This run uses the IHP SG13G2 PDK with a modified .lib file. The gates' delay, capacitance and power values were changed, so the results differ from those of the original IHP SG13G2. The other PDK files (.lef, .gds, wire RC) are unchanged.

<file path="config.mk">
export PLATFORM = ihp-sg13g2
export DESIGN_NAME = alu2_issue_queue
export DESIGN_NICKNAME = d
export VERILOG_FILES = /design/src/rtl/alu2_iq_pkg.sv /design/src/rtl/alu2_iq_entry.sv /design/src/rtl/alu2_issue_queue.sv
export SDC_FILE = /design/constraint.sdc
export NUM_CORES = 1
export LEC_CHECK = 0
export ABC_AREA = 1
export BUFFER_PORTS_ARGS = -buffer_cell sg13g2_buf_2
export CAP_MARGIN = 10
export CORE_MARGIN = 22
export CORE_UTILIZATION = 53
export CTS_BUF_LIST = sg13g2_buf_16
export DETAILED_ROUTE_END_ITERATION = 8
export LIB_FILES = /design/modified/sg13g2_stdcell_typ_1p20V_25C.lib
export PLACE_DENSITY = 0.74
export SYNTH_ARGS = -nofsm -noshare
export SYNTH_HDL_FRONTEND = slang
export SYNTH_SLANG_ARGS = --single-unit
</file>
<file path="constraint.sdc">
create_clock -name iCLOCK -period 4.81 [get_ports iCLOCK]
set_input_delay 0.481 -clock iCLOCK [delete_from_list [all_inputs] [get_ports iCLOCK]]
set_output_delay 0.481 -clock iCLOCK [all_outputs]
set_load 0.005 [all_outputs]
</file>
<file path="src/rtl/alu2_iq_pkg.sv">
// Shared widths, ALU2 command encodings and payload types for the ALU2 issue queue.
package alu2_iq_pkg;

  localparam int TAG_W   = 6;
  localparam int REG_W   = 6;
  localparam int FLAGS_W = 4;
  localparam int DATA_W  = 32;
  localparam int CMD_W   = 5;
  localparam int AFE_W   = 4;

  // ALU2 command codes, grouped by the unit that executes them.
  localparam logic [CMD_W-1:0] CMD_ADD   = 5'h00;
  localparam logic [CMD_W-1:0] CMD_SUB   = 5'h01;
  localparam logic [CMD_W-1:0] CMD_AND   = 5'h04;
  localparam logic [CMD_W-1:0] CMD_OR    = 5'h05;
  localparam logic [CMD_W-1:0] CMD_XOR   = 5'h06;
  localparam logic [CMD_W-1:0] CMD_SHL   = 5'h08;
  localparam logic [CMD_W-1:0] CMD_SHR   = 5'h09;
  localparam logic [CMD_W-1:0] CMD_SAR   = 5'h0A;
  localparam logic [CMD_W-1:0] CMD_SYSRD = 5'h10;

  // Non-operand part of a queued micro-op; travels unchanged to execute.
  typedef struct packed {
    logic               writeback;
    logic [TAG_W-1:0]   commit_tag;
    logic [CMD_W-1:0]   cmd;
    logic [AFE_W-1:0]   afe;
    logic               sys_reg;
    logic               logic_sel;
    logic               shift;
    logic               dest_sysreg;
    logic [REG_W-1:0]   dest_regname;
    logic               flags_writeback;
    logic [FLAGS_W-1:0] flags_regname;
  } alu2_uop_ctrl_t;

  // Registered issue bus towards ALU2 execute.
  typedef struct packed {
    logic                valid;
    alu2_uop_ctrl_t      ctrl;
    logic                adder;
    logic [DATA_W-1:0]   source0;
    logic [DATA_W-1:0]   source1;
  } alu2_ex_bus_t;

  // The adder is the default unit when no other unit is selected.
  function automatic logic sel_adder(input logic sys_reg, input logic logic_sel,
                                     input logic shift);
    return !(sys_reg | logic_sel | shift);
  endfunction

endpackage

</file>
<file path="src/rtl/alu2_iq_entry.sv">
// One issue-queue slot: entry valid bit plus two operands that capture
// their data either at dispatch or later from the result wakeup bus.
module alu2_iq_entry
  import alu2_iq_pkg::*;
(
  input  logic              iCLOCK,
  input  logic              inRESET,
  input  logic              clear_i,
  input  logic              write_i,
  input  logic              pop_i,
  input  logic              wr_src0_valid_i,
  input  logic [TAG_W-1:0]  wr_src0_tag_i,
  input  logic [DATA_W-1:0] wr_src0_data_i,
  input  logic              wr_src1_valid_i,
  input  logic [TAG_W-1:0]  wr_src1_tag_i,
  input  logic [DATA_W-1:0] wr_src1_data_i,
  input  logic              wake_valid_i,
  input  logic [TAG_W-1:0]  wake_tag_i,
  input  logic [DATA_W-1:0] wake_data_i,
  output logic              valid_o,
  output logic              src0_valid_o,
  output logic [DATA_W-1:0] src0_data_o,
  output logic              src1_valid_o,
  output logic [DATA_W-1:0] src1_data_o
);

  logic              valid_q, valid_d;
  logic [1:0]        src_valid_q, src_valid_d;
  logic [TAG_W-1:0]  src_tag_q  [2];
  logic [TAG_W-1:0]  src_tag_d  [2];
  logic [DATA_W-1:0] src_data_q [2];
  logic [DATA_W-1:0] src_data_d [2];

  logic              wr_valid [2];
  logic [TAG_W-1:0]  wr_tag   [2];
  logic [DATA_W-1:0] wr_data  [2];

  assign wr_valid[0] = wr_src0_valid_i;
  assign wr_valid[1] = wr_src1_valid_i;
  assign wr_tag[0]   = wr_src0_tag_i;
  assign wr_tag[1]   = wr_src1_tag_i;
  assign wr_data[0]  = wr_src0_data_i;
  assign wr_data[1]  = wr_src1_data_i;

  // Merge the dispatch write port with wakeup capture; clear wins over both.
  always_comb begin
    // NOTE: every always_comb output gets a default first so no path infers a latch.
    valid_d     = valid_q;
    src_valid_d = src_valid_q;
    src_tag_d   = src_tag_q;
    src_data_d  = src_data_q;
    if (clear_i) begin
      valid_d     = 1'b0;
      src_valid_d = '0;
    end else if (write_i) begin
      valid_d = 1'b1;
      for (int s = 0; s < 2; s++) begin
        src_tag_d[s] = wr_tag[s];
        if (wr_valid[s]) begin
          src_valid_d[s] = 1'b1;
          src_data_d[s]  = wr_data[s];
        end else if (wake_valid_i && (wake_tag_i == wr_tag[s])) begin
          src_valid_d[s] = 1'b1;
          src_data_d[s]  = wake_data_i;
        end else begin
          src_valid_d[s] = 1'b0;
          src_data_d[s]  = wr_data[s];
        end
      end
    end else begin
      if (pop_i) valid_d = 1'b0;
      for (int s = 0; s < 2; s++) begin
        if (valid_q && !src_valid_q[s] && wake_valid_i && (wake_tag_i == src_tag_q[s])) begin
          src_valid_d[s] = 1'b1;
          src_data_d[s]  = wake_data_i;
        end
      end
    end
  end

  // Control state: valid bits are reset so a fresh queue holds nothing.
  always_ff @(posedge iCLOCK or negedge inRESET) begin
    if (!inRESET) begin
      // NOTE: sequential state uses non-blocking assignments only.
      valid_q     <= 1'b0;
      src_valid_q <= '0;
    end else begin
      valid_q     <= valid_d;
      src_valid_q <= src_valid_d;
    end
  end

  // Operand payload storage.
  always_ff @(posedge iCLOCK) begin
    // NOTE: tags and data are qualified by the valid bits, so they carry no reset.
    src_tag_q  <= src_tag_d;
    src_data_q <= src_data_d;
  end

  assign valid_o      = valid_q;
  assign src0_valid_o = src_valid_q[0];
  assign src0_data_o  = src_data_q[0];
  assign src1_valid_o = src_valid_q[1];
  assign src1_data_o  = src_data_q[1];

endmodule

</file>
<file path="src/rtl/alu2_issue_queue.sv">
// In-order ALU2 issue queue: circular buffer of operand-capturing slots,
// head issue onto a registered execute bus that respects the execute lock.
module alu2_issue_queue
  import alu2_iq_pkg::*;
#(
  parameter int DEPTH = 4,
  parameter int PTR_W = 2
) (
  input  logic               iCLOCK,
  input  logic               inRESET,
  input  logic               iFREE_EX,
  input  logic               iDISP_VALID,
  input  logic               iDISP_WRITEBACK,
  input  logic [TAG_W-1:0]   iDISP_COMMIT_TAG,
  input  logic [CMD_W-1:0]   iDISP_CMD,
  input  logic [AFE_W-1:0]   iDISP_AFE,
  input  logic               iDISP_SYS_REG,
  input  logic               iDISP_LOGIC,
  input  logic               iDISP_SHIFT,
  input  logic               iDISP_SRC0_VALID,
  input  logic               iDISP_SRC1_VALID,
  input  logic [TAG_W-1:0]   iDISP_SRC0_TAG,
  input  logic [TAG_W-1:0]   iDISP_SRC1_TAG,
  input  logic [DATA_W-1:0]  iDISP_SRC0,
  input  logic [DATA_W-1:0]  iDISP_SRC1,
  input  logic               iDISP_DESTINATION_SYSREG,
  input  logic [REG_W-1:0]   iDISP_DESTINATION_REGNAME,
  input  logic               iDISP_FLAGS_WRITEBACK,
  input  logic [FLAGS_W-1:0] iDISP_FLAGS_REGNAME,
  output logic               oDISP_LOCK,
  input  logic               iWAKE_VALID,
  input  logic [TAG_W-1:0]   iWAKE_TAG,
  input  logic [DATA_W-1:0]  iWAKE_DATA,
  input  logic               iNEXT_LOCK,
  output logic               oEX_VALID,
  output logic               oEX_WRITEBACK,
  output logic [TAG_W-1:0]   oEX_COMMIT_TAG,
  output logic [CMD_W-1:0]   oEX_CMD,
  output logic [AFE_W-1:0]   oEX_AFE,
  output logic               oEX_SYS_REG,
  output logic               oEX_LOGIC,
  output logic               oEX_SHIFT,
  output logic               oEX_ADDER,
  output logic [DATA_W-1:0]  oEX_SOURCE0,
  output logic [DATA_W-1:0]  oEX_SOURCE1,
  output logic               oEX_DESTINATION_SYSREG,
  output logic [REG_W-1:0]   oEX_DESTINATION_REGNAME,
  output logic               oEX_FLAGS_WRITEBACK,
  output logic [FLAGS_W-1:0] oEX_FLAGS_REGNAME
);

  logic [PTR_W-1:0] wr_ptr_q, wr_ptr_d, rd_ptr_q, rd_ptr_d;
  logic [PTR_W:0]   count_q, count_d;
  logic             enq, issue, head_ready;

  logic              ent_valid      [DEPTH];
  logic              ent_src0_valid [DEPTH];
  logic              ent_src1_valid [DEPTH];
  logic [DATA_W-1:0] ent_src0_data  [DEPTH];
  logic [DATA_W-1:0] ent_src1_data  [DEPTH];
  alu2_uop_ctrl_t    ctrl_mem       [DEPTH];
  alu2_uop_ctrl_t    disp_ctrl;
  alu2_ex_bus_t      ex_q, ex_d;

  assign oDISP_LOCK = (count_q == (PTR_W+1)'(DEPTH));
  assign enq        = iDISP_VALID && !oDISP_LOCK;
  assign head_ready = ent_valid[rd_ptr_q] && ent_src0_valid[rd_ptr_q] && ent_src1_valid[rd_ptr_q];
  assign issue      = head_ready && !iNEXT_LOCK;

  assign disp_ctrl = '{writeback:       iDISP_WRITEBACK,
                       commit_tag:      iDISP_COMMIT_TAG,
                       cmd:             iDISP_CMD,
                       afe:             iDISP_AFE,
                       sys_reg:         iDISP_SYS_REG,
                       logic_sel:       iDISP_LOGIC,
                       shift:           iDISP_SHIFT,
                       dest_sysreg:     iDISP_DESTINATION_SYSREG,
                       dest_regname:    iDISP_DESTINATION_REGNAME,
                       flags_writeback: iDISP_FLAGS_WRITEBACK,
                       flags_regname:   iDISP_FLAGS_REGNAME};

  for (genvar i = 0; i < DEPTH; i++) begin : g_entry
    alu2_iq_entry u_entry (
      .iCLOCK          (iCLOCK),
      .inRESET         (inRESET),
      .clear_i         (iFREE_EX),
      .write_i         (enq && (wr_ptr_q == PTR_W'(i))),
      .pop_i           (issue && (rd_ptr_q == PTR_W'(i))),
      .wr_src0_valid_i (iDISP_SRC0_VALID),
      .wr_src0_tag_i   (iDISP_SRC0_TAG),
      .wr_src0_data_i  (iDISP_SRC0),
      .wr_src1_valid_i (iDISP_SRC1_VALID),
      .wr_src1_tag_i   (iDISP_SRC1_TAG),
      .wr_src1_data_i  (iDISP_SRC1),
      .wake_valid_i    (iWAKE_VALID),
      .wake_tag_i      (iWAKE_TAG),
      .wake_data_i     (iWAKE_DATA),
      .valid_o         (ent_valid[i]),
      .src0_valid_o    (ent_src0_valid[i]),
      .src0_data_o     (ent_src0_data[i]),
      .src1_valid_o    (ent_src1_valid[i]),
      .src1_data_o     (ent_src1_data[i])
    );
  end

  // Control payload written at dispatch, read at the head.
  always_ff @(posedge iCLOCK) begin
    if (enq) ctrl_mem[wr_ptr_q] <= disp_ctrl;
  end

  // Next pointers and occupancy; simultaneous push and pop leaves count unchanged.
  always_comb begin
    wr_ptr_d = enq   ? wr_ptr_q + 1'b1 : wr_ptr_q;
    rd_ptr_d = issue ? rd_ptr_q + 1'b1 : rd_ptr_q;
    count_d  = count_q;
    if (enq && !issue)      count_d = count_q + 1'b1;
    else if (!enq && issue) count_d = count_q - 1'b1;
  end

  // Pointer and count registers; flush empties the queue.
  always_ff @(posedge iCLOCK or negedge inRESET) begin
    if (!inRESET) begin
      wr_ptr_q <= '0;
      rd_ptr_q <= '0;
      count_q  <= '0;
    end else if (iFREE_EX) begin
      wr_ptr_q <= '0;
      rd_ptr_q <= '0;
      count_q  <= '0;
    end else begin
      wr_ptr_q <= wr_ptr_d;
      rd_ptr_q <= rd_ptr_d;
      count_q  <= count_d;
    end
  end

  // Issue bus contents for the next cycle: the head when it issues, else an empty bus.
  always_comb begin
    ex_d = '0;
    if (issue) begin
      ex_d.valid   = 1'b1;
      ex_d.ctrl    = ctrl_mem[rd_ptr_q];
      ex_d.adder   = sel_adder(ctrl_mem[rd_ptr_q].sys_reg, ctrl_mem[rd_ptr_q].logic_sel,
                               ctrl_mem[rd_ptr_q].shift);
      ex_d.source0 = ent_src0_data[rd_ptr_q];
      ex_d.source1 = ent_src1_data[rd_ptr_q];
    end
  end

  // Registered issue bus; holds while execute is locked, cleared by flush.
  always_ff @(posedge iCLOCK or negedge inRESET) begin
    if (!inRESET) begin
      ex_q <= '0;
    end else if (iFREE_EX) begin
      ex_q <= '0;
    end else if (!iNEXT_LOCK) begin
      ex_q <= ex_d;
    end
  end

  assign oEX_VALID               = ex_q.valid;
  assign oEX_WRITEBACK           = ex_q.ctrl.writeback;
  assign oEX_COMMIT_TAG          = ex_q.ctrl.commit_tag;
  assign oEX_CMD                 = ex_q.ctrl.cmd;
  assign oEX_AFE                 = ex_q.ctrl.afe;
  assign oEX_SYS_REG             = ex_q.ctrl.sys_reg;
  assign oEX_LOGIC               = ex_q.ctrl.logic_sel;
  assign oEX_SHIFT               = ex_q.ctrl.shift;
  assign oEX_ADDER               = ex_q.adder;
  assign oEX_SOURCE0             = ex_q.source0;
  assign oEX_SOURCE1             = ex_q.source1;
  assign oEX_DESTINATION_SYSREG  = ex_q.ctrl.dest_sysreg;
  assign oEX_DESTINATION_REGNAME = ex_q.ctrl.dest_regname;
  assign oEX_FLAGS_WRITEBACK     = ex_q.ctrl.flags_writeback;
  assign oEX_FLAGS_REGNAME       = ex_q.ctrl.flags_regname;

endmodule

</file>
<file path="ihp-sg13g2_excerpts/config.mk">
# Some lines of ihp-sg13g2/config.mk
# The design's config.mk overrides what is set with ?=.
export DONT_USE_CELLS += \
sg13g2_lgcp_1 \
sg13g2_sighold \
sg13g2_slgcp_1 \
sg13g2_dfrbp_2
export IO_PLACER_V ?= Metal2
export IO_PLACER_H ?= Metal3
export MIN_ROUTING_LAYER    ?= Metal2
export MAX_ROUTING_LAYER    ?= Metal5
</file>
<file path="ihp-sg13g2_excerpts/tech.lef">
# Some lines of ihp-sg13g2/lef/sg13g2_tech.lef
LAYER Metal1
  TYPE ROUTING ;
  DIRECTION HORIZONTAL ;
  PITCH 0.42 ;
  WIDTH 0.16 ;
END Metal1
LAYER Metal2
  TYPE ROUTING ;
  DIRECTION VERTICAL ;
  PITCH 0.48 ;
  WIDTH 0.20 ;
END Metal2
LAYER Metal3
  TYPE ROUTING ;
  DIRECTION HORIZONTAL ;
  PITCH 0.42 ;
  WIDTH 0.20 ;
END Metal3
LAYER Metal4
  TYPE ROUTING ;
  DIRECTION VERTICAL ;
  PITCH 0.48 ;
  WIDTH 0.20 ;
END Metal4
LAYER Metal5
  TYPE ROUTING ;
  DIRECTION HORIZONTAL ;
  PITCH 0.42 ;
  WIDTH 0.20 ;
END Metal5
# Some lines of ihp-sg13g2/lef/sg13g2_stdcell.lef
SITE CoreSite
  CLASS CORE ;
  SIZE 0.48 BY 3.78 ;
END CoreSite
</file>
<file path="ihp-sg13g2_excerpts/setRC.tcl">
# Some lines of ihp-sg13g2/setRC.tcl
# kohm/um and pF/um, for estimates until the routed wires are extracted.
set_layer_rc -layer Metal2 -resistance 2.53519E-03 -capacitance 1.69121E-04
set_layer_rc -layer Metal3 -resistance 1.54329E-03 -capacitance 1.82832E-04
set_layer_rc -layer Metal4 -resistance 6.31424E-04 -capacitance 1.66454E-04
set_layer_rc -layer Metal5 -resistance 6.84051E-04 -capacitance 8.57431E-05
set_wire_rc -signal -resistance 2.07259E-03 -capacitance 1.73072E-04
set_wire_rc -clock -resistance 2.48603E-03 -capacitance 1.44812E-04
</file>
<file path="ihp-sg13g2_excerpts/modified/cells.lib">
/* Modified .lib (not the original IHP SG13G2 values) */
/* An excerpt, not the whole library; the values are the modified ones that the flow read. Cells:
   for some kinds of gate, the type with the most total area after synthesis (run 1). Some cells of
   the worst setup path after synthesis (run 1) are included. Some of that path's arcs have their
   delay table, with only the index points near the path's slews and loads. Where several tables fit
   an arc's edges, the slowest sets its delay; tables that set no delay on this path are left out.
   The other tables are samples, cut to their first index points. Other cells, attributes and tables
   are omitted. */
/* /design/modified/sg13g2_stdcell_typ_1p20V_25C.lib (modified) */
library (sg13g2_stdcell_typ_1p20V_25C) {
  delay_model : table_lookup;
  capacitive_load_unit (1,pf);
  leakage_power_unit : "1pW";
  time_unit : "1ns";
  voltage_unit : "1V";
  nom_voltage : 1.2;
  power_lut_template (POWER_7x7ds1) {
    variable_1 : input_transition_time;
    variable_2 : total_output_net_capacitance;
  }
  lu_table_template (TIMING_DELAY_7x7ds1) {
    variable_1 : input_net_transition;
    variable_2 : total_output_net_capacitance;
  }
  power_lut_template (passive_POWER_7x1ds1) {
    variable_1 : input_transition_time;
  }
  cell (sg13g2_a221oi_1) {
    area : 14.5152;
    cell_leakage_power : 88.3994;
    pin (Y) {
      direction : "output";
      function : "!((A1*A2)+(B1*B2)+C1)";
      timing () {
        related_pin : "A1";
        timing_sense : negative_unate;
        timing_type : combinational;
        cell_rise (TIMING_DELAY_7x7ds1) {
          index_1 ("0.0186, 0.0966, 0.174");
          index_2 ("0.001, 0.0234");
          values ( \
            "0.158049, 0.454878", \
            "0.200003, 0.499944", \
            "0.22912, 0.533914" \
          );
        }
      }
    }
    pin (A1) {
      direction : "input";
      capacitance : 0.00347086;
    }
    pin (A2) {
      direction : "input";
      capacitance : 0.00351289;
    }
    pin (B1) {
      direction : "input";
      capacitance : 0.0034217;
    }
    pin (B2) {
      direction : "input";
      capacitance : 0.00353409;
    }
    pin (C1) {
      direction : "input";
      capacitance : 0.0033414;
    }
  }
  cell (sg13g2_buf_2) {
    area : 9.072;
    cell_leakage_power : 141.605;
    pin (X) {
      direction : "output";
      function : "A";
    }
    pin (A) {
      direction : "input";
      capacitance : 0.00222637;
    }
  }
  cell (sg13g2_buf_4) {
    area : 14.5152;
    pin (X) {
      direction : "output";
      function : "A";
      timing () {
        related_pin : "A";
        timing_sense : positive_unate;
        timing_type : combinational;
        cell_fall (TIMING_DELAY_7x7ds1) {
          index_1 ("0.0186, 0.0966");
          index_2 ("0.001, 0.0936");
          values ( \
            "0.0586979, 0.119047", \
            "0.0938544, 0.155152" \
          );
        }
      }
    }
    pin (A) {
      direction : "input";
      capacitance : 0.00314683;
    }
  }
  cell (sg13g2_dfrbpq_1) {
    area : 48.9888;
    cell_leakage_power : 551.357;
    pin (Q) {
      direction : "output";
      function : "IQ";
      timing () {
        related_pin : "CLK";
        timing_sense : non_unate;
        timing_type : rising_edge;
        cell_rise (TIMING_DELAY_7x7ds1) {
          index_1 ("0.0186, 0.0966, 0.174");
          index_2 ("0.001, 0.0234, 0.039");
          values ( \
            "0.257915, 0.365567, 0.437039", \
            "0.319907, 0.428508, 0.500171", \
            "0.362261, 0.470662, 0.542307" \
          );
        }
      }
    }
    pin (CLK) {
      direction : "input";
      capacitance : 0.00224344;
      internal_power () {
        rise_power (passive_POWER_7x1ds1) {
          index_1 ("0.0186, 0.0966, 0.174");
          values ( \
            "0.00596527, 0.00575667, 0.00577093" \
          );
        }
      }
    }
    pin (D) {
      direction : "input";
      capacitance : 0.00114989;
    }
    pin (RESET_B) {
      direction : "input";
      capacitance : 0.00412019;
    }
    ff (IQ,IQN) {
      clear : "RESET_B'";
      clocked_on : "CLK";
      next_state : "D";
    }
  }
  cell (sg13g2_inv_1) {
    area : 5.4432;
    cell_leakage_power : 36.5419;
    pin (Y) {
      direction : "output";
      function : "!(A)";
    }
    pin (A) {
      direction : "input";
      capacitance : 0.0025807;
    }
  }
  cell (sg13g2_inv_2) {
    area : 7.2576;
    pin (Y) {
      direction : "output";
      function : "!(A)";
      timing () {
        related_pin : "A";
        timing_sense : negative_unate;
        timing_type : combinational;
        cell_fall (TIMING_DELAY_7x7ds1) {
          index_1 ("0.0186, 0.0966");
          index_2 ("0.001, 0.0468");
          values ( \
            "0.0226667, 0.0938836", \
            "0.0448257, 0.153596" \
          );
        }
      }
    }
    pin (A) {
      direction : "input";
      capacitance : 0.00510739;
    }
  }
  cell (sg13g2_nand2_1) {
    area : 7.2576;
    cell_leakage_power : 63.3716;
    pin (Y) {
      direction : "output";
      function : "!(A*B)";
      internal_power () {
        related_pin : "B";
        rise_power (POWER_7x7ds1) {
          index_1 ("0.0186, 0.0966, 0.174");
          index_2 ("0.001, 0.0234, 0.039");
          values ( \
            "0.00178388, 0.0019188, 0.00189623", \
            "0.00164437, 0.00179431, 0.00179907", \
            "0.00175076, 0.00173792, 0.00177185" \
          );
        }
      }
    }
    pin (A) {
      direction : "input";
      capacitance : 0.0026262;
    }
    pin (B) {
      direction : "input";
      capacitance : 0.00271009;
    }
  }
  cell (sg13g2_nand2_2) {
    area : 10.8864;
    pin (Y) {
      direction : "output";
      function : "!(A*B)";
      timing () {
        related_pin : "A";
        timing_sense : negative_unate;
        timing_type : combinational;
        cell_fall (TIMING_DELAY_7x7ds1) {
          index_1 ("0.0186, 0.0966, 0.174, 0.3294");
          index_2 ("0.001, 0.0468");
          values ( \
            "0.039973, 0.185021", \
            "0.0700764, 0.244634", \
            "0.0870615, 0.296414", \
            "0.109923, 0.37788" \
          );
        }
      }
    }
    pin (A) {
      direction : "input";
      capacitance : 0.00508837;
    }
    pin (B) {
      direction : "input";
      capacitance : 0.00519895;
    }
  }
  cell (sg13g2_nor2_1) {
    area : 7.2576;
    cell_leakage_power : 67.9973;
    pin (Y) {
      direction : "output";
      function : "!(A+B)";
    }
    pin (A) {
      direction : "input";
      capacitance : 0.00307109;
    }
    pin (B) {
      direction : "input";
      capacitance : 0.00294825;
    }
  }
  cell (sg13g2_nor2_2) {
    area : 10.8864;
    pin (Y) {
      direction : "output";
      function : "!(A+B)";
      timing () {
        related_pin : "B";
        timing_sense : negative_unate;
        timing_type : combinational;
        cell_rise (TIMING_DELAY_7x7ds1) {
          index_1 ("0.0186, 0.0966");
          index_2 ("0.001, 0.0234");
          values ( \
            "0.0450383, 0.14401", \
            "0.0747981, 0.193201" \
          );
        }
      }
    }
    pin (A) {
      direction : "input";
      capacitance : 0.00586135;
    }
    pin (B) {
      direction : "input";
      capacitance : 0.00566036;
    }
  }
  cell (sg13g2_nor4_2) {
    area : 21.7728;
    pin (Y) {
      direction : "output";
      function : "!(A+B+C+D)";
      timing () {
        related_pin : "B";
        timing_sense : negative_unate;
        timing_type : combinational;
        cell_rise (TIMING_DELAY_7x7ds1) {
          index_1 ("0.0186, 0.0966, 0.174");
          index_2 ("0.001, 0.0468");
          values ( \
            "0.154283, 0.552753", \
            "0.191069, 0.591467", \
            "0.215012, 0.622256" \
          );
        }
      }
    }
    pin (A) {
      direction : "input";
      capacitance : 0.00581647;
    }
    pin (B) {
      direction : "input";
      capacitance : 0.00577433;
    }
    pin (C) {
      direction : "input";
      capacitance : 0.00572878;
    }
    pin (D) {
      direction : "input";
      capacitance : 0.00558931;
    }
  }
  cell (sg13g2_o21ai_1) {
    area : 9.072;
    cell_leakage_power : 130.439;
    pin (Y) {
      direction : "output";
      function : "!((A1+A2)*B1)";
      timing () {
        related_pin : "B1";
        timing_sense : negative_unate;
        timing_type : combinational;
        when : "(!A1 * A2)";
        cell_rise (TIMING_DELAY_7x7ds1) {
          index_1 ("0.0186, 0.0966");
          index_2 ("0.001, 0.0234, 0.039");
          values ( \
            "0.025425, 0.100747, 0.151466", \
            "0.0484922, 0.142838, 0.194661" \
          );
        }
      }
      internal_power () {
        related_pin : "B1";
        rise_power (POWER_7x7ds1) {
          index_1 ("0.0186, 0.0966");
          index_2 ("0.001, 0.0234");
          values ( \
            "0.000845809, 0.0011023", \
            "0.000769212, 0.00098442" \
          );
        }
      }
    }
    pin (A1) {
      direction : "input";
      capacitance : 0.00306811;
    }
    pin (A2) {
      direction : "input";
      capacitance : 0.00303995;
    }
    pin (B1) {
      direction : "input";
      capacitance : 0.00292076;
    }
  }
  cell (sg13g2_or2_1) {
    area : 9.072;
    cell_leakage_power : 68.937;
    pin (X) {
      direction : "output";
      function : "(A+B)";
      timing () {
        related_pin : "A";
        timing_sense : positive_unate;
        timing_type : combinational;
        cell_rise (TIMING_DELAY_7x7ds1) {
          index_1 ("0.0186, 0.0966, 0.174");
          index_2 ("0.001, 0.0234");
          values ( \
            "0.0738404, 0.160267", \
            "0.122525, 0.209637", \
            "0.153921, 0.242172" \
          );
        }
      }
    }
    pin (A) {
      direction : "input";
      capacitance : 0.00224656;
    }
    pin (B) {
      direction : "input";
      capacitance : 0.00209038;
    }
  }
  cell (sg13g2_tiehi) {
    area : 7.2576;
    cell_leakage_power : 40.6463;
    pin (L_HI) {
      direction : "output";
      function : "1";
    }
  }
  cell (sg13g2_xnor2_1) {
    area : 14.5152;
    cell_leakage_power : 114.913;
    pin (Y) {
      direction : "output";
      function : "!(A^B)";
      timing () {
        related_pin : "A";
        timing_sense : non_unate;
        timing_type : combinational;
        cell_rise (TIMING_DELAY_7x7ds1) {
          index_1 ("0.0186, 0.0966, 0.174");
          index_2 ("0.001, 0.0234, 0.039");
          values ( \
            "0.0658193, 0.225562, 0.33438", \
            "0.0991447, 0.264485, 0.373744", \
            "0.119847, 0.298104, 0.408306" \
          );
        }
      }
    }
    pin (A) {
      direction : "input";
      capacitance : 0.00573423;
    }
    pin (B) {
      direction : "input";
      capacitance : 0.00519008;
    }
  }
}
</file>
The following results are with the modified .lib, not the original.
; The excerpt's cells in the synthesized netlist (run 1)
[synth_cell_usage]
columns = cell, count, total_area_um2
row1 = dfrbpq_1, 544, 26649.9
row2 = o21ai_1, 1006, 9126.4
row3 = nand2_1, 577, 4187.6
row4 = inv_1, 591, 3216.9
row5 = nor2_1, 193, 1400.7
row6 = a221oi_1, 95, 1378.9
row7 = buf_2, 132, 1197.5
row8 = nor2_2, 100, 1088.6
row9 = buf_4, 47, 682.2
row10 = xnor2_1, 28, 406.4
row11 = inv_2, 44, 319.3
row12 = nand2_2, 15, 163.3
row13 = nor4_2, 2, 43.5
row14 = or2_1, 4, 36.3
row15 = tiehi, 1, 7.3
row16 = types not in the excerpt (17), 277, 3405.3
row17 = total, 3656, 53310.4

; Cell delays on the worst setup path before layout (run 1)
; No wires, ideal clock.
[synth_launch]
kind = input-to-reg
input_arrival_ns = 0.4810
[synth_path_arcs]
columns = cell, pins, edges, input_transition_ns, load_cap_pF, cell_delay_ns, out_arrival_ns
row1 = buf_8, A->X, rise->rise, 0.0000, 0.0126, 0.0483, 0.5293
row2 = buf_8, A->X, rise->rise, 0.0179, 0.0466, 0.0690, 0.5982
row3 = nor2_1, A->Y, rise->fall, 0.0342, 0.0058, 0.0613, 0.6596
row4 = nor4_2, B->Y, fall->rise, 0.0458, 0.0080, 0.2279, 0.8875
row5 = nand2_2, A->Y, rise->fall, 0.1888, 0.0055, 0.1104, 0.9979
row6 = nor2_2, B->Y, fall->rise, 0.0816, 0.0084, 0.1069, 1.1048
row7 = nand2_2, A->Y, rise->fall, 0.0931, 0.0030, 0.0763, 1.1811
row8 = buf_4, A->X, fall->fall, 0.0518, 0.0272, 0.0909, 1.2720
row9 = buf_8, A->X, fall->fall, 0.0342, 0.0287, 0.0754, 1.3474
row10 = o21ai_1, A2->Y, fall->rise, 0.0252, 0.0023, 0.0678, 1.4152
row11 = buf_2, A->X, rise->rise, 0.0604, 0.0128, 0.0888, 1.5040
row12 = o21ai_1, A2->Y, rise->fall, 0.0371, 0.0028, 0.0512, 1.5552
row13 = o21ai_1, B1->Y, fall->rise, 0.0410, 0.0052, 0.0472, 1.6024
row14 = inv_2, A->Y, rise->fall, 0.0870, 0.0012, 0.0424, 1.6449
[synth_capture]
t_arrival_ns = 1.6449
required_time_ns = 4.6119
slack_ns = 2.9670

The following results are with the modified .lib, not the original.
==> results of run 1 <==
[report_power, final]
group          switching [W]  internal, W  total [W]
Combinational        0.00115     0.000529    0.00168
Clock                0.00125      0.00251    0.00377
Sequential          0.000550      0.00447    0.00502
Total                0.00296      0.00751     0.0105
[routing by layer]
layer / up-vias / GRT usage
Metal4: 31 / 0.00262
Metal5: - / 0
Metal1: 13100 / -
Metal3: 862 / 0.215
Metal2: 11400 / 0.275
[stage by stage]
stage | area (um^2) | total power [W] | utilization
final | 61400 | 0.0105 | 0.618
after global routing | 61400 | 0.0110 | 0.618
after CTS | 61400 | 0.0105 | 0.618
after detailed placement | 57000 | 0.00667 | 0.573
after global placement | 57000 | 0.00657 | 0.573
after floorplan | 56400 | 0.00603 | -
[worst max-delay path by stage]
stage	start	to	slack, ns
floorplan	iWAKE_TAG[2]	g_entry[3].u_entry.src0_data_o[16]	2.97
global placement	rd_ptr_q[0]	oEX_SOURCE1[25]	1.75
detailed placement	rd_ptr_q[0]	oEX_SOURCE0[27]	1.74
CTS	rd_ptr_q[0]	oEX_SOURCE0[24]	1.68
global route	rd_ptr_q[0]	oEX_SOURCE0[24]	1.43
finish	rd_ptr_q[0]	oEX_SOURCE0[24]	1.66
[flip-flops by register name (all words and copies together), names as in the netlist, 8 cells and up]
name and cells:
g_entry.u_entry.src0_data_o 128, g_entry.u_entry.src1_data_o 128, ctrl_mem 124, g_entry.u_entry.src_tag_q 48, oEX_SOURCE0 32, oEX_SOURCE1 32, g_entry.u_entry.src_valid_q 8
[final cells by class]
cell class                 count  area [um^2]  share of cell area
timing repair buffer         588         4720              0.0769
tie                          428         3110              0.0506
sequential                   544        26600               0.434
multi-input combinational   2116        18800               0.307
clock buffer                  97         4400              0.0717
inverter                     647         3690              0.0601
[kinds of logic (layout without fill, tap and decap cells)]
logic type | count (synthesis) | after routing
buffers and inverters | 995 | 1332
and+or+nand+nor | 955 | 955
xor gates and xnor gates | 40 | 40
DFF | 544 | 544
other | 1 | 428
AOI/OAI and AO/OA | 1121 | 1121
[synthesized netlist by cell type (all sizes together)]
cell	count	area, um^2
a221oi	95	1380
nor3	4	43.5
nor4	3	54.4
o21ai	1006	9130
buf	348	4140
tiehi	1	7.26
nand3	11	99.8
nand2b	30	272
xor2	12	174
or2	4	36.3
nand2	592	4350
nand4	14	152
xnor2	28	406
dfrbpq	544	26600
nand3b	1	12.7
a22oi	8	86.8
a21o	1	12.7
a21oi	11	99.8
nor2b	3	27.2
inv	647	3690
nor2	293	2490
[worst register-to-register path, stage by stage, from the launching register on]
cell,delay [ns]
dfrbpq_1,0.49
nand2_2,0.36
inv_4,0.15
nand2_1,0.11
o21ai_1,0.06
o21ai_1,0.13
or2_1,0.29
nor2_2,0.26
inv_2,0.22
buf_1,0.24
buf_1,0.21
buf_1,0.15
buf_1,0.15
o21ai_1,0.10
==> metrics.cfg, run 1 <==
[clock_network]
htree_num_levels=4
post-cts-setup-buffer-count=0
root_buffer=buf_16
clock_path_buffers=3
clk_latency_ns=0.30
cts_tree=done
cts-buffers-inserted=85
cts_resized=0
clk_pin_slew_worst_paths_ns=0.02
holdBufCountCts=0
cts.sinks=544

[sta]
fin_crit_sh=0.654
tightest_slew_ns=0.974
fanout_violations=1
fin_tns_setup_ns=0
hold_viol=0
rsz0062_at_grt=no
relSlewSlack=0.612
finClkSkew_ns=0.00820
finalSetupViolCount=0
fin_hold_ws_ns=0.390
fmax_ghz=0.318
worst_slack_ns=1.66
drv_slew=0
finalCriticalPeriod_ns=3.15

[logic_synthesis]
muxShareOfSynthArea=0
syn_inst=3656
yosysWarnings=1
synth-seq-cells=544
synth_xor_area_frac=0.0109
post_synth.cell_area_avg_um2=14.6
synth_compound_area_frac=0.201
synthSimpleGateAreaFrac=0.141
synth_area_um2=53300
synthDistinctLibCells=32
synth_comb_area_leader=compound AO/OA/AOI/OAI gates
ys_seq_area_frac=0.500

[route]
highest_layer=Metal5
drtAntennaViolNets=0
metal3_length_um=60400
drtPass1Iterations=4
vias_per_cell=5.75
metal4WireLength_um=5410
drt_wl_total_um=123000
wl_per_cell_um=27.9
drt_first_iter_violations=1543
wl_metal2_um=57200
vias=25400
drcViolationCount=0

[placed_design]
port-buffer-count=250
place_worst_setup_slack_ns=1.74
dp_hpwl_um=98000
dp.cells=4323
gp_congestion=0.584

[setup_path]
regToRegStartpoint=rd_ptr_q[0]
worst-path-stages=13
crit_top_cell=buf_1
end_kind=flip-flop
reg2reg_to=oEX_SOURCE0[24]
crit_arrival_ns=3.22
path_max_fanout=8
crit_type=reg -> reg
crit_required_ns=4.89
crit_chain=nand2_2, inv_4, nand2_1, o21ai_1, o21ai_1, or2_1, nor2_2, inv_2, buf_1, buf_1, buf_1, buf_1, o21ai_1
critPathLaunchType=flip-flop
critPathBufInv=6
rrSetupSlack_ns=1.66
cpMaxStageDelayCell=dfrbpq_1
max_stage_delay_ns=0.49
cp_top_family=buffers and inverters
worstRegToRegCells=13

[cells_and_area]
mostFrequentLayoutCells=o21ai_1, inv_1, nand2_1
num_antenna_cells=0
instances_no_fill=4420
layout_commonest_cell=o21ai_1
syn2layout_area_growth_pct=15.2
layout.nets=4563
fill_cells=5295
drive_above_1_share=0.118

[min_path]
min_path_cells=3
min_from=iDISP_AFE[2]
hold_path_class=in -> reg
worstHoldEndpoint=ctrl_mem[1][17]

[global_route]
grt_pass1_wl_um=186000
track_usage=0.122
antenna_found_initial=0
grt_max_degree=17
grt_pass1_vias=26000
gr-total-overflow=0

[floorplan]
die-area_um2=130000
die_h_um=361
rows=83
start_util=0.536
taps=0
core_area_um2=99400
ios=251
dieWidth_um=361

[power_and_ir_drop]
leakagePower_nw=2060
p_per_area_nw_per_um2=171
irDropWorstVdd_mv=6.98

[status]
violations=fanout limit
status=finished with violations

[run]
drv_cap=0

Power figures use the tool's default switching activity.
==> run 2: changes to the inputs <==
--- a/config.mk
+++ b/config.mk
@@ -13,7 +13,7 @@
 export CTS_BUF_LIST = sg13g2_buf_16
 export DETAILED_ROUTE_END_ITERATION = 8
 export LIB_FILES = /design/modified/sg13g2_stdcell_typ_1p20V_25C.lib
-export PLACE_DENSITY = 0.74
+export PLACE_DENSITY = 0.77
 export SYNTH_ARGS = -nofsm -noshare
 export SYNTH_HDL_FRONTEND = slang
 export SYNTH_SLANG_ARGS = --single-unit
==> constraint.sdc (replaced) <==
create_clock -name iCLOCK -period 2.55 [get_ports iCLOCK]
set_input_delay 0.255 -clock iCLOCK [delete_from_list [all_inputs] [get_ports iCLOCK]]
set_output_delay 0.255 -clock iCLOCK [all_outputs]
set_load 0.005 [all_outputs]
The following results are with the modified .lib, not the original.
==> run 2 against run 1 <==
Effect of this change:
- the run still ends with fanout limit unresolved
- via count is 2.7% higher
- routed wire length up 4.1%
- clock power increased by 89%
- cell count increased by 1.9%
- non-clock buffer count rose by 85
==> metrics.cfg, run 2 (same netlist as run 1, synthesis figures left out) <==
[route]
drtPass1Iterations=5
vias_per_cell=5.80
vias=26100
drtAntennaViolNets=0
metal4WireLength_um=6640
wl_metal2_um=59200
wl_per_cell_um=28.5
drt_wl_total_um=128000
drt_first_iter_violations=1824
metal3_length_um=62100
drcViolationCount=0

[clock_network]
cts-buffers-inserted=85
clk_latency_ns=0.30
root_buffer=buf_16
clk_pin_slew_worst_paths_ns=0.02
cts_tree=done
holdBufCountCts=0
clock_path_buffers=3
cts.sinks=544
htree_num_levels=4

[floorplan]
start_util=0.536
rows=83
die_h_um=361
ios=251
taps=0
die-area_um2=130000
dieWidth_um=361
core_area_um2=99400

[global_route]
track_usage=0.126
antenna_found_initial=0
gr-total-overflow=0
grt_pass1_vias=26000
grt_pass1_wl_um=191000
grt_max_degree=17

[sta]
relSlewSlack=0.793
fin_crit_sh=0.910
drv_slew=0
finalCriticalPeriod_ns=2.32
finClkSkew_ns=0.0172
hold_viol=0
tightest_slew_ns=0.519
rsz0062_at_grt=no
fmax_ghz=0.431
fanout_violations=1
fin_hold_ws_ns=0.155
finalSetupViolCount=0
fin_tns_setup_ns=0

[setup_path]
regToRegStartpoint=g_entry[2].u_entry.src_tag_q[3]
worstRegToRegCells=11
crit_required_ns=2.66
max_stage_delay_ns=0.31
reg2reg_to=g_entry[2].u_entry.src1_data_o[29]
crit_arrival_ns=2.43
rrSetupSlack_ns=0.23
crit_top_cell=buf_1
cpMaxStageDelayCell=dfrbpq_1
end_kind=flip-flop
crit_type=reg -> reg
critPathLaunchType=flip-flop
crit_path_end=g_entry[2].u_entry.src1_data_o[29]
crit_start=g_entry[2].u_entry.src_tag_q[3]
path_max_fanout=8
crit_chain=nor2b_1, nor3_1, nand4_1, buf_1, o21ai_1, nand2_1, buf_1, inv_4, buf_1, o21ai_1, inv_1

[status]
violations=fanout limit
status=finished with violations

[placed_design]
gp_congestion=0.580
port-buffer-count=250
dp_hpwl_um=103000

[power_and_ir_drop]
irDropWorstVdd_mv=20.4
leakagePower_nw=2050
p_per_area_nw_per_um2=320

[cells_and_area]
syn2layout_area_growth_pct=16.5
drive_above_1_share=0.126
multi_input_area_um2=18800
num_antenna_cells=0
layout_commonest_cell=o21ai_1
fill_cells=5171
mostFrequentLayoutCells=o21ai_1, inv_1, nand2_1
seq_area_um2=26700
layout.nets=4648

[min_path]
hold_path_class=in -> reg

[run]
drv_cap=0

## run 2: changes by cell type in the layout (fill, tap and decap cells not counted)
cell | previous run | this run
inv_1 | 591 | 590
inv_4 | 9 | 11
buf_2 | 251 | 296
inv_2 | 44 | 43
buf_1 | 337 | 377
dfrbpq_2 | 0 | 1
dfrbpq_1 | 544 | 543
## run 2: layer usage
layer	global-route usage	part of all wire	up-vias
Metal1	-	-	13300
Metal2	0.285	0.46	11800
Metal3	0.220	0.48	1008
Metal4	0.00310	0.052	33
Metal5	0.00104	0.0038	-
## run 2: worst min-delay path by stage
stage                                  from              end  slack, ns  cells past startpoint
2_1_floorplan  iDISP_DESTINATION_REGNAME[5]  ctrl_mem[0][10]       0.39                      2
3_3_place_gp                ctrl_mem[1][20]  ctrl_mem[1][20]       0.43                      2
3_5_place_dp                oEX_SOURCE0[12]  oEX_SOURCE0[12]       0.43                      2
4_1_cts        iDISP_DESTINATION_REGNAME[2]   ctrl_mem[1][7]       0.09                      3
5_1_grt                        iDISP_AFE[1]  ctrl_mem[1][16]       0.07                      3
6_report       iDISP_DESTINATION_REGNAME[2]   ctrl_mem[1][7]       0.16                      3
## run 2: stage by stage
stage	setup WS, ns	util	total power [W]	instances	instance area, um^2
3_3_place_gp	0.169	0.580	0.0124	4402	57600
5_1_grt	0.00592	0.625	0.0209	4505	62100
2_1_floorplan	0.753	-	0.0114	4083	56400
6_report	0.228	0.625	0.0199	4505	62100
4_1_cts	0.0846	0.624	0.0198	4499	62000
3_5_place_dp	0.102	0.580	0.0127	4402	57600
## run 2: area by class of cell
cell class / instances / area share
sequential: 544 / 0.429
timing repair buffer: 673 / 0.0873
tie: 428 / 0.0500
multi-input combinational: 2116 / 0.303
clock buffer: 97 / 0.0709
inverter: 647 / 0.0595
## run 2: critical path: cells and delay by family (launching register included)
kind                   cells  cell delay [ns]
AOI/OAI and AO/OA          2             0.24
and+or+nand+nor            4             0.79
buffers and inverters      5             0.78
DFF                        1             0.31
## run 2: power by group
part,total (W),internal (W),switching (W)
clock,0.00711,0.00474,0.00237
sequential,0.00950,0.00843,0.00107
combinational,0.00326,0.00102,0.00223
## run 2: what timing repair did
item,4_1_cts,5_1_grt
gates resized for setup,0,9
setup buffers,0,6
endpoints found under the setup margin,0,179
==> run 3: changes to the inputs <==
--- a/config.mk
+++ b/config.mk
@@ -10,7 +10,7 @@
 export CAP_MARGIN = 10
 export CORE_MARGIN = 22
 export CORE_UTILIZATION = 53
-export CTS_BUF_LIST = sg13g2_buf_16
+export CTS_BUF_LIST = sg13g2_buf_4
 export DETAILED_ROUTE_END_ITERATION = 8
 export LIB_FILES = /design/modified/sg13g2_stdcell_typ_1p20V_25C.lib
 export PLACE_DENSITY = 0.77
The following results are with the modified .lib, not the original.
==> run 3 against run 2 <==
Effect of this change:
- the flow still finishes with violations (fanout limit)
- clock skew up 0.0026 ns
- highest routed layer unchanged
- largest cell class unchanged
- largest power group unchanged
- clock power decreased by 50%
- power fell by 18%
==> metrics.cfg, run 3 (same netlist as run 1, synthesis figures left out) <==
[sta]
tightest_slew_ns=0.522
finalCriticalPeriod_ns=2.39
fin_crit_sh=0.939
relSlewSlack=0.792
hold_viol=0
finalSetupViolCount=0
finClkSkew_ns=0.0198
drv_slew=0
fmax_ghz=0.418
fanout_violations=1

[route]
vias_per_cell=5.70
drtAntennaViolNets=0
wl_per_cell_um=27.6
drt_wl_total_um=128000
drcViolationCount=0
drt_first_iter_violations=1717
drtPass1Iterations=5
vias=26400

[run]
drv_cap=0

[cells_and_area]
fill_cells=5372
layout_commonest_cell=o21ai_1
mostFrequentLayoutCells=o21ai_1, inv_1, nand2_1
seq_area_um2=26700
drive_above_1_share=0.133
syn2layout_area_growth_pct=13.5
design_area_um2=60500
multi_input_area_um2=18800
layout.nets=4715
instances_no_fill=4631
num_antenna_cells=0

[global_route]
grt_pass1_wl_um=190000
grt_max_degree=17
track_usage=0.125
grt_pass1_vias=26300
antenna_found_initial=1
gr-total-overflow=0

[clock_network]
cts_tree=done
cts-buffers-inserted=117
root_buffer=buf_4
htree_num_levels=4
cts.sinks=544
clock_path_buffers=3
clk_pin_slew_worst_paths_ns=0.04
clk_latency_ns=0.48

[power_and_ir_drop]
leakagePower_nw=2060
p_per_area_nw_per_um2=270
irDropWorstVdd_mv=5.60

[floorplan]
taps=0
die_h_um=361
rows=83
core_area_um2=99400
dieWidth_um=361
die-area_um2=130000
start_util=0.536
ios=251

[setup_path]
crit_type=reg -> reg
end_kind=flip-flop
crit_required_ns=2.81
crit_arrival_ns=2.66
critPathLaunchType=flip-flop
path_max_fanout=8

[status]
violations=fanout limit
status=finished with violations

[placed_design]
gp_congestion=0.580
dp.cells=4402
dpl_cell_area_um2=57600
port-buffer-count=250
dp_hpwl_um=103000

[min_path]
hold_path_class=in -> reg

-- run 3: cell count changes in the layout (fill, tap and decap cells not counted), moves of 16 or more --
cell	previous run	this run
inv_2	43	59
inv_1	590	633
dlygate4sd3_1	0	35
buf_16	97	0
buf_4	0	129
-- run 3: cell type report --
class,count,share of cell area
Tie cell,428,0.0513
Sequential cell,544,0.441
Multi-Input combinational cell,2116,0.311
Inverter,647,0.0610
Clock inverter,59,0.00588
Clock buffer,129,0.0310
Timing Repair Buffer,708,0.0990
-- run 3: critical path, cell delays in order, from the launching register on --
cell      delay [ns]
dfrbpq_1        0.42
inv_8           0.08
nand2_1         0.13
buf_2           0.21
inv_1           0.33
buf_2           0.20
buf_1           0.16
a221oi_1        0.52
o21ai_1         0.13
-- run 3: where the power goes --
part / switching [W] / internal [W]
sequential: 0.00107 / 0.00840
combinational: 0.00222 / 0.00105
clock: 0.00195 / 0.00163
-- run 3: path summary, 6_finish.rpt --
kind,slack (ns),to,from,cells past startpoint
min reg2reg,0.45,oEX_SOURCE1[15],oEX_SOURCE1[15],2
max reg2reg,0.16,oEX_SOURCE0[27],rd_ptr_q[1],8
max in group asynchronous,1.65,oEX_AFE[2],inRESET,5
min,0.07,g_entry[3].u_entry.src_tag_q[3],iDISP_SRC1_TAG[3],3
min in group asynchronous,0.35,oEX_SOURCE1[25],inRESET,2
max,0.16,oEX_SOURCE0[27],rd_ptr_q[1],8
-- run 3: what timing repair did --
item / 4_1_cts / 5_1_grt
setup buffers: 0 / 6
hold endpoints to repair: 62 / 9
setup endpoints to repair: 0 / 121
hold buffers: 31 / 4
gates resized for setup: 0 / 5
-- run 3: through the flow --
step                      power [W]  worst slack, ns  utilization  hold slack, ns  TNS [ns]
after floorplan              0.0114            0.753            -           0.390         0
after global placement       0.0124            0.169        0.580           0.433         0
after detailed placement     0.0127            0.102        0.580           0.435         0
after CTS                    0.0162           0.0832        0.607         0.00142         0
after global routing         0.0174         -0.00297        0.609         0.00467  -0.00297
final                        0.0163            0.155        0.609          0.0707         0
-- run 3: metal layers --
layer / track usage / vias up / wire length, um
Metal5: 0.000493 / - / 547
Metal4: 0.00300 / 41 / 6910
Metal3: 0.222 / 1059 / 62100
Metal1: - / 13500 / -
Metal2: 0.281 / 11800 / 58400
